==> src/rtl/fetch_stall_ctrl.sv <==
// Fetch-stage PC and IF/ID register control. Applies stall, redirect and
// advance in that priority each cycle, and keeps stall/flush counters plus a
// consecutive-stall watchdog.
module fetch_stall_ctrl #(
    parameter int unsigned      XLEN      = 32,
    parameter logic [XLEN-1:0]  RESET_PC  = 32'h0000_0000,
    parameter logic [31:0]      NOP_INSTR = 32'h0000_0013,
    parameter int unsigned      MAX_STALL = 3
) (
    input  logic            clk,
    input  logic            rst,
    input  logic            stall,
    input  logic            branch_taken,
    input  logic [XLEN-1:0] branch_target,
    input  logic [31:0]     imem_rdata,
    output logic [XLEN-1:0] pc,
    output logic [XLEN-1:0] if_id_pc,
    output logic [31:0]     if_id_instr,
    output logic            if_id_valid,
    output logic            id_ex_bubble,
    output logic [31:0]     stall_count,
    output logic [31:0]     flush_count,
    output logic            stall_error
);

    localparam logic [3:0]      MaxStall = 4'(MAX_STALL);
    localparam logic [XLEN-1:0] PcStep   = XLEN'(4);

    logic [XLEN-1:0] pc_q, pc_d;
    logic [XLEN-1:0] if_id_pc_q, if_id_pc_d;
    logic [31:0]     if_id_instr_q, if_id_instr_d;
    logic            if_id_valid_q, if_id_valid_d;
    logic [31:0]     stall_count_q, stall_count_d;
    logic [31:0]     flush_count_q, flush_count_d;
    logic [3:0]      run_q, run_d;
    logic            stall_error_q, stall_error_d;

    logic            redirect;

    // Stall wins over a simultaneous branch; the branch re-evaluates later.
    assign redirect = ~stall & branch_taken;

    // PC and IF/ID next state: hold on stall, flush on redirect, else advance.
    always_comb begin
        pc_d          = pc_q;
        if_id_pc_d    = if_id_pc_q;
        if_id_instr_d = if_id_instr_q;
        if_id_valid_d = if_id_valid_q;
        if (stall) begin
            pc_d = pc_q;
        end else if (branch_taken) begin
            pc_d          = {branch_target[XLEN-1:2], 2'b00};
            if_id_pc_d    = '0;
            if_id_instr_d = NOP_INSTR;
            if_id_valid_d = 1'b0;
        end else begin
            pc_d          = pc_q + PcStep;
            if_id_pc_d    = pc_q;
            if_id_instr_d = imem_rdata;
            if_id_valid_d = 1'b1;
        end
    end

    // Saturating performance counters and the consecutive-stall watchdog.
    always_comb begin
        stall_count_d = stall_count_q;
        flush_count_d = flush_count_q;
        run_d         = '0;
        stall_error_d = stall_error_q;
        if (stall && (stall_count_q != '1)) begin
            stall_count_d = stall_count_q + 32'd1;
        end
        if (redirect && (flush_count_q != '1)) begin
            flush_count_d = flush_count_q + 32'd1;
        end
        if (stall) begin
            run_d = (run_q == 4'hF) ? run_q : run_q + 4'd1;
            // Run reaches MAX_STALL+1 on this edge; compare on the old value so
            // MAX_STALL=15 still trips against the saturated 4-bit run counter.
            if (run_q >= MaxStall) begin
                stall_error_d = 1'b1;
            end
        end
    end

    // State registers with asynchronous reset.
    always_ff @(posedge clk or posedge rst) begin
        if (rst) begin
            pc_q          <= RESET_PC;
            if_id_pc_q    <= '0;
            if_id_instr_q <= NOP_INSTR;
            if_id_valid_q <= 1'b0;
            stall_count_q <= '0;
            flush_count_q <= '0;
            run_q         <= '0;
            stall_error_q <= 1'b0;
        end else begin
            pc_q          <= pc_d;
            if_id_pc_q    <= if_id_pc_d;
            if_id_instr_q <= if_id_instr_d;
            if_id_valid_q <= if_id_valid_d;
            stall_count_q <= stall_count_d;
            flush_count_q <= flush_count_d;
            run_q         <= run_d;
            stall_error_q <= stall_error_d;
        end
    end

    assign pc           = pc_q;
    assign if_id_pc     = if_id_pc_q;
    assign if_id_instr  = if_id_instr_q;
    assign if_id_valid  = if_id_valid_q;
    assign id_ex_bubble = stall;
    assign stall_count  = stall_count_q;
    assign flush_count  = flush_count_q;
    assign stall_error  = stall_error_q;

endmodule

==> config.mk <==
export PLATFORM = ihp-sg13g2
export DESIGN_NAME = fetch_stall_ctrl
export DESIGN_NICKNAME = d
export VERILOG_FILES = /design/src/rtl/fetch_stall_ctrl.sv
export SDC_FILE = /design/constraint.sdc
export NUM_CORES = 1
export LEC_CHECK = 0
export BUFFER_PORTS_ARGS = -buffer_cell sg13g2_buf_2
export CAP_MARGIN = 40
export CORE_MARGIN = 20
export CORE_UTILIZATION = 55
export CTS_BUF_LIST = sg13g2_buf_8
export DETAILED_ROUTE_END_ITERATION = 7
export GPL_ROUTABILITY_DRIVEN = 0
export PLACE_DENSITY = 0.88
export RECOVER_POWER = 25
export SLEW_MARGIN = 20
export SYNTH_ARGS = -nofsm -noshare
export SYNTH_HDL_FRONTEND = slang
export SYNTH_SLANG_ARGS = --single-unit
==> constraint.sdc <==
create_clock -name clk -period 8.4 [get_ports clk]
set_clock_uncertainty 0.05 [all_clocks]
set_input_delay 1.26 -clock clk [delete_from_list [all_inputs] [get_ports clk]]
set_output_delay 1.26 -clock clk [all_outputs]
set_load 0.05 [all_outputs]
==> metrics.md, run 1 <==
| Metric | Value |
|---|---|
| Synth Register Bits | 163 |
| Placed cell count | 1023 |
| Area leader, netlist | dfrbpq_1 |
| Fin. max-slew vios | 0 |
| HPWL after DPL | 24380 um |
| Ys flop type | dfrbpq_1 |
| Critical path's largest stage delay | 210 ps |
| Routed wire length | 31520 um |
| Final count of negative-setup-slack endpoints | 0 |
| Library cells used by synthesis | 31 |
| Top post-synthesis cells by count | dfrbpq_1, inv_1, a22oi_1, nand2_1, buf_1 |
| Worst path required time | 7090 ps |
| Power density over the cells | 129.8 nW/um2 |
| Share of the synthesized area in the top cell type | 57.42% |
| Post-Syn Instances | 785 |
| Die Area | 39610 um2 |
| Total Power | 2.219 mW |
| Crit-path cells | buf_1 -> buf_2 |
| WP data arrival | 1650 ps |
| Pre-Repair DR Iteration Count | 4 |
| Period utilization | 35.24% |
| Fin Setup TNS | 0 ps |
| Register area share after synthesis | 57.42% |
| Area Growth Syn to Fin | 22.93% |
| CTS buffer count | 49 |
| Max-Slew Margin vs Limit | 81.87% |
| DR vias/cell | 6.210 |
| Post-route ant nets | 0 |
| I/O Pins | 231 |
| Outcome | finished, violations left |
| Initial Util | 56.66% |
| Clk sinks | 163 |
| Cell Count, Final, Fillers Out | 1075 |
| Number of port buffers | 226 |
| Peak VDD IR | 1.940 mV |
| Wire per inst | 29.32 um |
| Die extent in x | 199.0 um |
| Buf/Inv on CP | 2 |
| Worst-path clk slew | 20 ps |
| # fillers | 1117 |
| Worst setup path class | input pin to output pin |
| Hold_ws | 236.3 ps |
| H-tree depth | 5 |
| Fin. Hold Viols | 0 |
| Leakage | 585.6 nW |
| Clock tree buffer depth | 3 |
| Minimum clock period | 2960 ps |
| Worst skew pair latency | 310 ps |
| Failing checks | max-fanout violations |
| Synth area leaders | dfrbpq_1, a22oi_1, xnor2_1 |
| Initial antenna violation count | 0 |
| CP max stage cell | buf_2 |
| Startpoint types | input pin |
| Share of layout cells above drive strength 1 | 21.49% |
| # resized after CTS | 0 |
| Worst path top cell family by delay | buffers and inverters |
| DRC viols | 0 |
| Vias in the first global route | 6641 |
| Hold Buf Count CTS | 0 |
| Crit-path max FO | 8 |
| Initial DRC count | 460 |
| Core area | 24550 um2 |
| Max-fanout violation count | 1 |
| Global route overflow | 0 |
| Setup fix buffers added after clock tree synthesis | 0 |
| Hold Crit Class | register to register |
| Synthesized area per cell | 17.72 um2 |
| FP Rows | 41 |
| Well tap count | 0 |
| All-Layer GR Usage | 10.39% |
| Synth warn | 1 |
| Antenna cells | 0 |
| Clock root buffer | buf_8 |
| Via count | 6676 |
| Maxcap violations | 0 |
| RSZ-0062 raised after global routing | no |
| Mapped cell area | 13910 um2 |
| Fmax | 337.8 MHz |
| Critical Path End Type | output pin |
| Most common cell in the netlist | dfrbpq_1 |
| Final #Nets | 1142 |
| Global-route wire length before repair | 47180 um |
| Worst slew pin tran | 454.5 ps |
| Largest net degree at the start of global routing | 17 |
| TritonCTS clock tree | done |
| Die Y | 199.0 um |
[routing by layer]
layer	global-route usage (%)	part of all wire (%)	wire length, um	up-vias
Metal1	-	-	-	3447
Metal2	26.04	51	15960	3047
Metal3	16.56	46	14570	182
Metal4	0	3.1	986	0
Metal5	0	0	0	-
[final timing paths]
check,from,end,slack (ps),depth (start not counted)
max in group asynchronous,rst,stall_count[2],5880,7
hold reg to reg,if_id_pc[1],if_id_pc[1],240,1
hold / removal,if_id_pc[1],if_id_pc[1],240,1
setup reg to reg,pc[3],pc[31],6630,5
setup / recovery,stall,id_ex_bubble,5440,2
min in group asynchronous,rst,flush_count[3],1200,2
[stage by stage]
step	utilization, %	instance area, um2	setup WS [ps]
3_3_place_gp	65.24	16020	5518
3_5_place_dp	65.24	16020	5506
2_1_floorplan	-	13920	4109
5_1_grt	69.65	17100	5383
6_report	69.65	17100	5440
4_1_cts	70.01	17190	5514
[cell families (layout without fill, tap and decap cells)]
family                    Yosys count  in the layout  synth area share [%]
and+or+nand+nor                   274            274                 18.67
DFF                               163            163                 57.42
AOI/OAI and AO/OA                 158            158                 11.62
buffers and inverters             135            424                 6.289
xor gates and xnor gates           42             42                 4.384
muxes                              12             12                 1.566
other                               1              2               0.05219
[cell usage in the layout, fill, tap and decap left out, drive strengths merged, types with 4 or more instances in the layout]
cell    instances
and2           20
a21o            7
xnor2          38
nor2           39
a221oi          6
o21ai          44
nor3           17
and4           13
nor4            5
nand3          42
or3             8
and3            8
dfrbpq        163
a21oi          31
inv            78
nor2b           8
nand4          39
mux2           12
nand2b         18
xor2            4
buf           346
nand2          51
a22oi          70
[layout make-up]
class | count | area, um2 | area share (%)
tie cells | 2 | 14.52 | 0.08489
inverters | 75 | 408.2 | 2.388
clock buffers | 49 | 1156 | 6.759
flip-flops and latches | 163 | 7985 | 46.70
multi-input cells | 486 | 5042 | 29.49
repair buffers | 297 | 2477 | 14.48
clock inverters | 3 | 16.33 | 0.09550
[power breakdown]
part	switching (mW)	internal (mW)
registers	0.0591	1.16
logic	0.248	0.0978
clock network	0.226	0.427
total	0.533	1.69
[state kept, by name (all words and copies together), names as in the netlist]
signal / flops
flush_count: 32
if_id_instr: 32
if_id_pc: 31
if_id_valid: 1
pc: 30
run_q: 4
stall_count: 32
stall_error: 1
No activity file was read; power rests on OpenSTA's default activity.
==> inputs of run 2 (changes only) <==
- ABC_AREA: unset -> 1
- CORE_UTILIZATION: 55 -> 49
- PLACE_DENSITY: 0.88 -> 0.83
- clock period: 8.4 -> 2.5 ns (I/O delays scaled with it)
==> run 2 against run 1 <==
Compared with the run above:
- the flow still finishes with violations (max-fanout violations)
- non-clock buffer count rose by 75
- first-iteration DRC count fell by 15%
- power rose to 3.3 times the previous value
- via count rose by 5.1%
- die area rose by 9.9%
- cell area rose by 7.2%
- hold slack got worse by 78 ps
- setup slack got worse by 5400 ps
- core utilization fell by 2.5 points
- critical path type is now register to register
- largest power group unchanged
==> metrics.md, run 2 <==
| Metric | Value |
|---|---|
| Library cells used by synthesis | 30 (-3.2%) |
| Maxcap violations | 0 (unchanged) |
| Synth Register Bits | 163 (unchanged) |
| Post-synthesis simple-gate area fraction | 19.23% (+0.56 points) |
| Post-synthesis xor/xnor area fraction | 6.355% (+2.0 points) |
| Fin Setup TNS | 0 ps (unchanged) |
| Area Growth Syn to Fin | 31.54% |
| TritonCTS clock tree | done |
| Clock tree buffer depth | 3 (unchanged) |
| Outcome | finished, violations left |
| Critical Path End Type | register |
| Most common cell in the netlist | dfrbpq_1 |
| Largest family of logic cells by synthesized area | simple AND/OR/NAND/NOR gates |
| Max-fanout violation count | 1 (unchanged) |
| Post-Syn Instances | 833 (+6.1%) |
| Cell count of the worst reg-to-reg path | 23 (+18) |
| Worst path required time | 2630 ps (-4460 ps) |
| FP Rows | 43 (+4.9%) |
| Die extent in x | 208.6 um (+4.8%) |
| Global-route wire length before repair | 49200 um (+4.3%) |
| HPWL after DPL | 25820 um (+5.9%) |
| Compound-gate portion of the synthesized area | 9.876% (-1.7 points) |
| Failing checks | max-fanout violations |
| CTS buffer count | 49 (unchanged) |
| Global route overflow | 0 (unchanged) |
| Initial antenna violation count | 0 (unchanged) |
| Leakage | 696.2 nW (+19%) |
| Pre-Repair DR Iteration Count | 4 (unchanged) |
| Peak VDD IR | 8.879 mV (+360%) |
| Clock root buffer | buf_8 |
| All-Layer GR Usage | 9.978% (-0.41 points) |
| Top post-synthesis cells by count | dfrbpq_1, nand2_1, inv_1, o21ai_1, nand3_1 |
| Placed cell areas | 16510 um2 (+3.1%) |
| Most frequent cells in the layout | buf_2, dfrbpq_1, buf_1 |
| Share of layout cells above drive strength 1 | 30.13% (+8.6 points) |
| Area leader, netlist | dfrbpq_1 |
| Routed wire length | 34340 um (+9.0%) |
| DR vias/cell | 5.763 (-7.2%) |
| Wire per inst | 28.19 um (-3.8%) |
| Antenna cells | 0 (unchanged) |
| Well tap count | 0 (unchanged) |
| Synthesized area per cell | 16.73 um2 (-5.6%) |
| H-tree depth | 5 (unchanged) |
| Total Power | 7.283 mW (+230%) |
| Critical path's largest stage delay | 190 ps (-20 ps) |
| Hold Crit Class | input pin to register |
| Number of port buffers | 226 (unchanged) |
| WP data arrival | 2610 ps (+960 ps) |
| Placed cell count | 1123 (+9.8%) |
| Cell Count, Final, Fillers Out | 1218 (+13%) |
| DRT Metal2 WL | 18680 um (+17%) |
| Worst path top cell family by delay | simple AND/OR/NAND/NOR gates |
| Final core utilization | 67.12% (-2.5 points) |
| Initial Util | 51.03% (-5.6 points) |
| DRC viols | 0 (unchanged) |
| Worst setup path class | register to register |
| Post-route ant nets | 0 (unchanged) |
| Core area | 27310 um2 (+11%) |
| Design Area, Final | 18330 um2 (+7.2%) |
| Worst skew pair latency | 300 ps (about the same) |
| Commonest non-fill, non-tap cell in the layout | buf_2 |
| RSZ-0062 raised after global routing | yes |
| Startpoint types | register |
| Share of the synthesized area in the top cell type | 57.31% (-0.11 points) |
| Crit-path max FO | 8 (unchanged) |
| Metal3 WL | 14660 um (+0.61%) |
| Die Y | 208.6 um (+4.8%) |
| Die Area | 43530 um2 (+9.9%) |
| Period utilization | 99.17% |
| Register area share after synthesis | 57.31% (-0.11 points) |
| Synth warn | 1 (unchanged) |
| Post-synthesis mux area share | 0.5209% (-1.0 points) |
| I/O Pins | 231 (unchanged) |
| Hold depth | 2 (+1) |
| Crit. path cell count | 23 (+21) |
| Largest net degree at the start of global routing | 17 (unchanged) |
| Fin. max-slew vios | 0 (unchanged) |
| Final count of negative-setup-slack endpoints | 0 (unchanged) |
| Clk sinks | 163 (unchanged) |
| Worst slew pin tran | 272.2 ps (-182.3 ps) |
| Power density over the cells | 397.3 nW/um2 (+210%) |
| Most Frequent Cell on Critical Path | nand2_2 |
| Buf/Inv on CP | 3 (+1) |
| Metal4 wire len | 990 um (+0.41%) |
| Fmax | 403.3 MHz |
| Fin. Hold Viols | 0 (unchanged) |
| Final #Nets | 1285 (+13%) |
| Crit-path cells | nand2_2 -> nor2b_2 -> nand2_2 -> nor2b_2 -> nand3_1 -> nor2b_2 -> nand2_2 -> nor2b_2 -> nand4_1 -> nor2b_1 -> nand2_2 -> nor2_2 -> nand3_1 -> nor3_2 -> nand4_1 -> nor3_2 -> nand4_1 -> buf_1 -> nand2_2 -> buf_8 -> buf_8 -> nand2_2 -> nand2_2 |
| Synth area leaders | dfrbpq_1, nand2_1, o21ai_1 |
| Ys flop type | dfrbpq_1 |
| Max-Slew Margin vs Limit | 89.14% (+7.3 points) |
| Initial DRC count | 390 (-15%) |
| Mapped cell area | 13930 um2 (+0.18%) |
| Vias in the first global route | 6861 (+3.3%) |
| Via count | 7019 (+5.1%) |
| Minimum clock period | 2479 ps |
| CP max stage cell | dfrbpq_1 |
| Worst-path clk slew | 30 ps (about the same) |
==> run 2: changes by cell type after synthesis, moves of 16 or more <==
cell and change:
o21ai_1 +37, a22oi_1 -42, nand2_1 +99, nand2b_1 -16, nand4_1 -24, and2_1 -18, buf_1 -16, inv_1 +26
==> run 2: per-stage QoR <==
stage,setup slack (ps),hold WS [ps]
after floorplan,-165.1,214.4
after global placement,69.75,226.0
after detailed placement,-50.32,229.1
after CTS,-29.68,144.9
after global routing,-182.7,135.7
final,20.75,158.5
==> run 2: worst paths after layout <==
path	startpoint	to	slack [ps]
max	stall_count[1]	stall_count[21]	20
min	imem_rdata[0]	if_id_instr[0]	160
max reg2reg	stall_count[1]	stall_count[21]	20
min reg2reg	if_id_pc[29]	if_id_pc[29]	240
max in group asynchronous	rst	stall_count[25]	1190
min in group asynchronous	rst	if_id_instr[3]	550
==> run 2: what timing repair did <==
item	4_1_cts	5_1_grt
gates resized for setup	6	47
pin swaps	11	18
setup buffers	24	24
hold buffers	0	0
endpoints found under the setup margin	4	46
==> run 2: logic make-up (layout without fill, tap and decap cells) <==
kind of cell,after synthesis,count (layout)
flops,163,163
compound gates,140,140
xor+xnor,61,61
buf+inv,145,529
mux,4,4
other cells,1,2
simple gates,319,319
==> run 2: final cells by class <==
type	instances	area, um2
clock buffer	49	1156
clock inverter	3	16.33
fill	1282	8978
inverter	105	584.2
multi-input combinational	524	5218
sequential	163	7992
tie	2	14.52
timing repair buffer	372	3348
==> run 2: routing by layer <==
layer   global-route usage, %  share of wire, %
Metal4                0.08246               2.9
Metal5                      0             0.026
Metal3                  15.19                43
Metal2                  25.80                54
==> run 2: power breakdown <==
part           switching [mW]  internal [mW]
sequential              0.129           3.83
clock                   0.767           1.44
combinational           0.780          0.336
total                    1.68           5.61
==> inputs of run 3 (changes only) <==
- SETUP_SLACK_MARGIN: unset -> 0.05
==> run 3 against run 2 <==
Compared with the run above:
- the flow still finishes with violations (max-fanout violations)
- setup slack worse by 10 ps
- sequential share of layout area up 0.79 points
- core utilization down 1.2 points
- critical path type unchanged
- largest cell class unchanged
- largest power group unchanged
==> metrics.md, run 3 (synthesis results as in run 2) <==
| Metric | Value |
|---|---|
| FP Rows | 43 (unchanged) |
| WP data arrival | 2630 ps (+20 ps) |
| RSZ-0062 raised after global routing | yes |
| Die Y | 208.6 um (unchanged) |
| Max-fanout violation count | 1 (unchanged) |
| Clock root buffer | buf_8 |
| Critical Path End Type | register |
| Post-route ant nets | 0 (unchanged) |
| Global route overflow | 0 (unchanged) |
| Clock tree buffer depth | 3 (unchanged) |
| Routed wire length | 32920 um (-4.1%) |
| Most frequent cells in the layout | buf_2, dfrbpq_1, nand2_1 |
| Antenna cells | 0 (unchanged) |
| Initial antenna violation count | 0 (unchanged) |
| Worst-path clk slew | 30 ps (about the same) |
| Metal3 WL | 14490 um (-1.2%) |
| Die extent in x | 208.6 um (unchanged) |
| Cell count of the worst reg-to-reg path | 21 (-8.7%) |
| Hold Crit Class | input pin to register |
| Commonest non-fill, non-tap cell in the layout | buf_2 |
| HPWL after DPL | 25540 um (-1.1%) |
| Max-Slew Margin vs Limit | 88.29% (-0.86 points) |
| Hold depth | 2 (unchanged) |
| Initial Util | 51.03% (unchanged) |
| Area Growth Syn to Fin | 29.14% |
| DRC viols | 0 (unchanged) |
| Fin. Hold Viols | 0 (unchanged) |
| CTS buffer count | 49 (unchanged) |
| Maxcap violations | 0 (unchanged) |
| Worst path required time | 2640 ps (about the same) |
| Final #Nets | 1270 (-1.2%) |
| DRT Metal2 WL | 17590 um (-5.8%) |
| Hold Buf Count CTS | 0 (unchanged) |
| Register area | 7989 um2 (about the same) |
| Via count | 6929 (-1.3%) |
| Fin. max-slew vios | 0 (unchanged) |
| Period utilization | 99.59% (+0.42 points) |
| Footprint of the multi-input gates | 5142 um2 (-1.5%) |
| Startpoint types | register |
| # fillers | 1331 (+3.8%) |
| Clk sinks | 163 (unchanged) |
| Initial DRC count | 293 (-25%) |
| Leakage | 704.7 nW (+1.2%) |
| H-tree depth | 5 (unchanged) |
| Outcome | finished, violations left |
| DR vias/cell | 5.760 (about the same) |
| Wire per inst | 27.36 um (-2.9%) |
| Pre-Repair DR Iteration Count | 4 (unchanged) |
| Core area | 27310 um2 (unchanged) |
| Pre-CTS WS | -68.12 ps (-17.80 ps) |
| Share of layout cells above drive strength 1 | 28.26% (-1.9 points) |
| Worst slew pin tran | 293.7 ps (+21.53 ps) |
| Final count of negative-setup-slack endpoints | 0 (unchanged) |
| I/O Pins | 231 (unchanged) |
| Setup WS post-layout | 10.27 ps (-10.48 ps) |
| Worst setup path class | register to register |
| Hold_ws | 164.5 ps (+5.993 ps) |
| Die Area | 43530 um2 (unchanged) |
| Failing checks | max-fanout violations |
| Minimum clock period | 2490 ps (+10.48 ps) |
| TritonCTS clock tree | done |
| Crit-path max FO | 6 (-2) |
| Metal4 wire len | 843 um (-15%) |
| Worst skew pair latency | 310 ps (about the same) |
| Peak VDD IR | 8.921 mV (+0.47%) |
| Largest net degree at the start of global routing | 17 (unchanged) |
| Vias in the first global route | 6708 (-2.2%) |
| Fmax | 401.7 MHz (-0.42%) |
| All-Layer GR Usage | 9.772% (-0.21 points) |
| Global-route wire length before repair | 48170 um (-2.1%) |
| Number of port buffers | 226 (unchanged) |
| Well tap count | 0 (unchanged) |
| Power density over the cells | 402.5 nW/um2 (+1.3%) |
[run 3: area by class of cell]
type                       count  area share, %
timing repair buffer         357          17.22
inverter                     105          3.216
clock inverter                 3        0.09074
tie                            2        0.08066
multi-input combinational    524          28.57
sequential                   163          44.39
clock buffer                  49          6.423
[run 3: power breakdown]
group / switching [mW] / internal, mW / total (mW)
logic: 0.755 / 0.324 / 1.08
clock network: 0.773 / 1.44 / 2.21
registers: 0.121 / 3.83 / 3.95
[run 3: worst max-delay path, stage by stage, from the launching register on]
cell	delay (ps)
dfrbpq_1	180
nand2_2	60
nor2b_2	70
nand2_2	70
nor2b_2	60
nand3_1	110
nor2b_2	90
nand2_2	80
nor2b_2	80
nand4_1	150
nor2b_1	110
nand2_2	80
nor2_2	70
nand3_1	120
nor3_2	130
nand4_1	160
nor3_2	130
nand4_1	170
buf_2	160
buf_1	120
nand3_1	60
nand2_1	50
[run 3: final timing paths]
path                                 start              end  slack (ps)
max in group asynchronous              rst  if_id_instr[23]        1140
max                         stall_count[0]  stall_count[26]          10
max reg2reg                 stall_count[0]  stall_count[26]          10
min                          imem_rdata[0]   if_id_instr[0]         160
min reg2reg                if_id_instr[23]  if_id_instr[23]         240
min in group asynchronous              rst           pc[31]         520
[run 3: stage by stage]
stage | utilization, % | std cells | power [mW] | area [um2] | setup TNS [ps]
6_report | 65.90 | 1203 | 7.243 | 18000 | 0
3_3_place_gp | 60.35 | 1117 | 5.029 | 16480 | 0
2_1_floorplan | - | 834 | 4.678 | 14030 | -4993
4_1_cts | 65.20 | 1188 | 7.258 | 17800 | 0
3_5_place_dp | 60.35 | 1117 | 5.052 | 16480 | -194.6
5_1_grt | 65.90 | 1203 | 7.478 | 18000 | -4560
[run 3: timing repair]
action	4_1_cts	5_1_grt
gates resized for setup	4	17
pin swaps	10	19
setup buffers	19	18
endpoints found under the setup margin	33	45
[run 3: routing by layer]
layer	share of wire [%]	GRT usage, %	up-vias
Metal5	0	0	-
Metal4	2.6	0.08246	0
Metal3	44	15.34	156
Metal2	53	24.67	3162
Metal1	-	-	3611
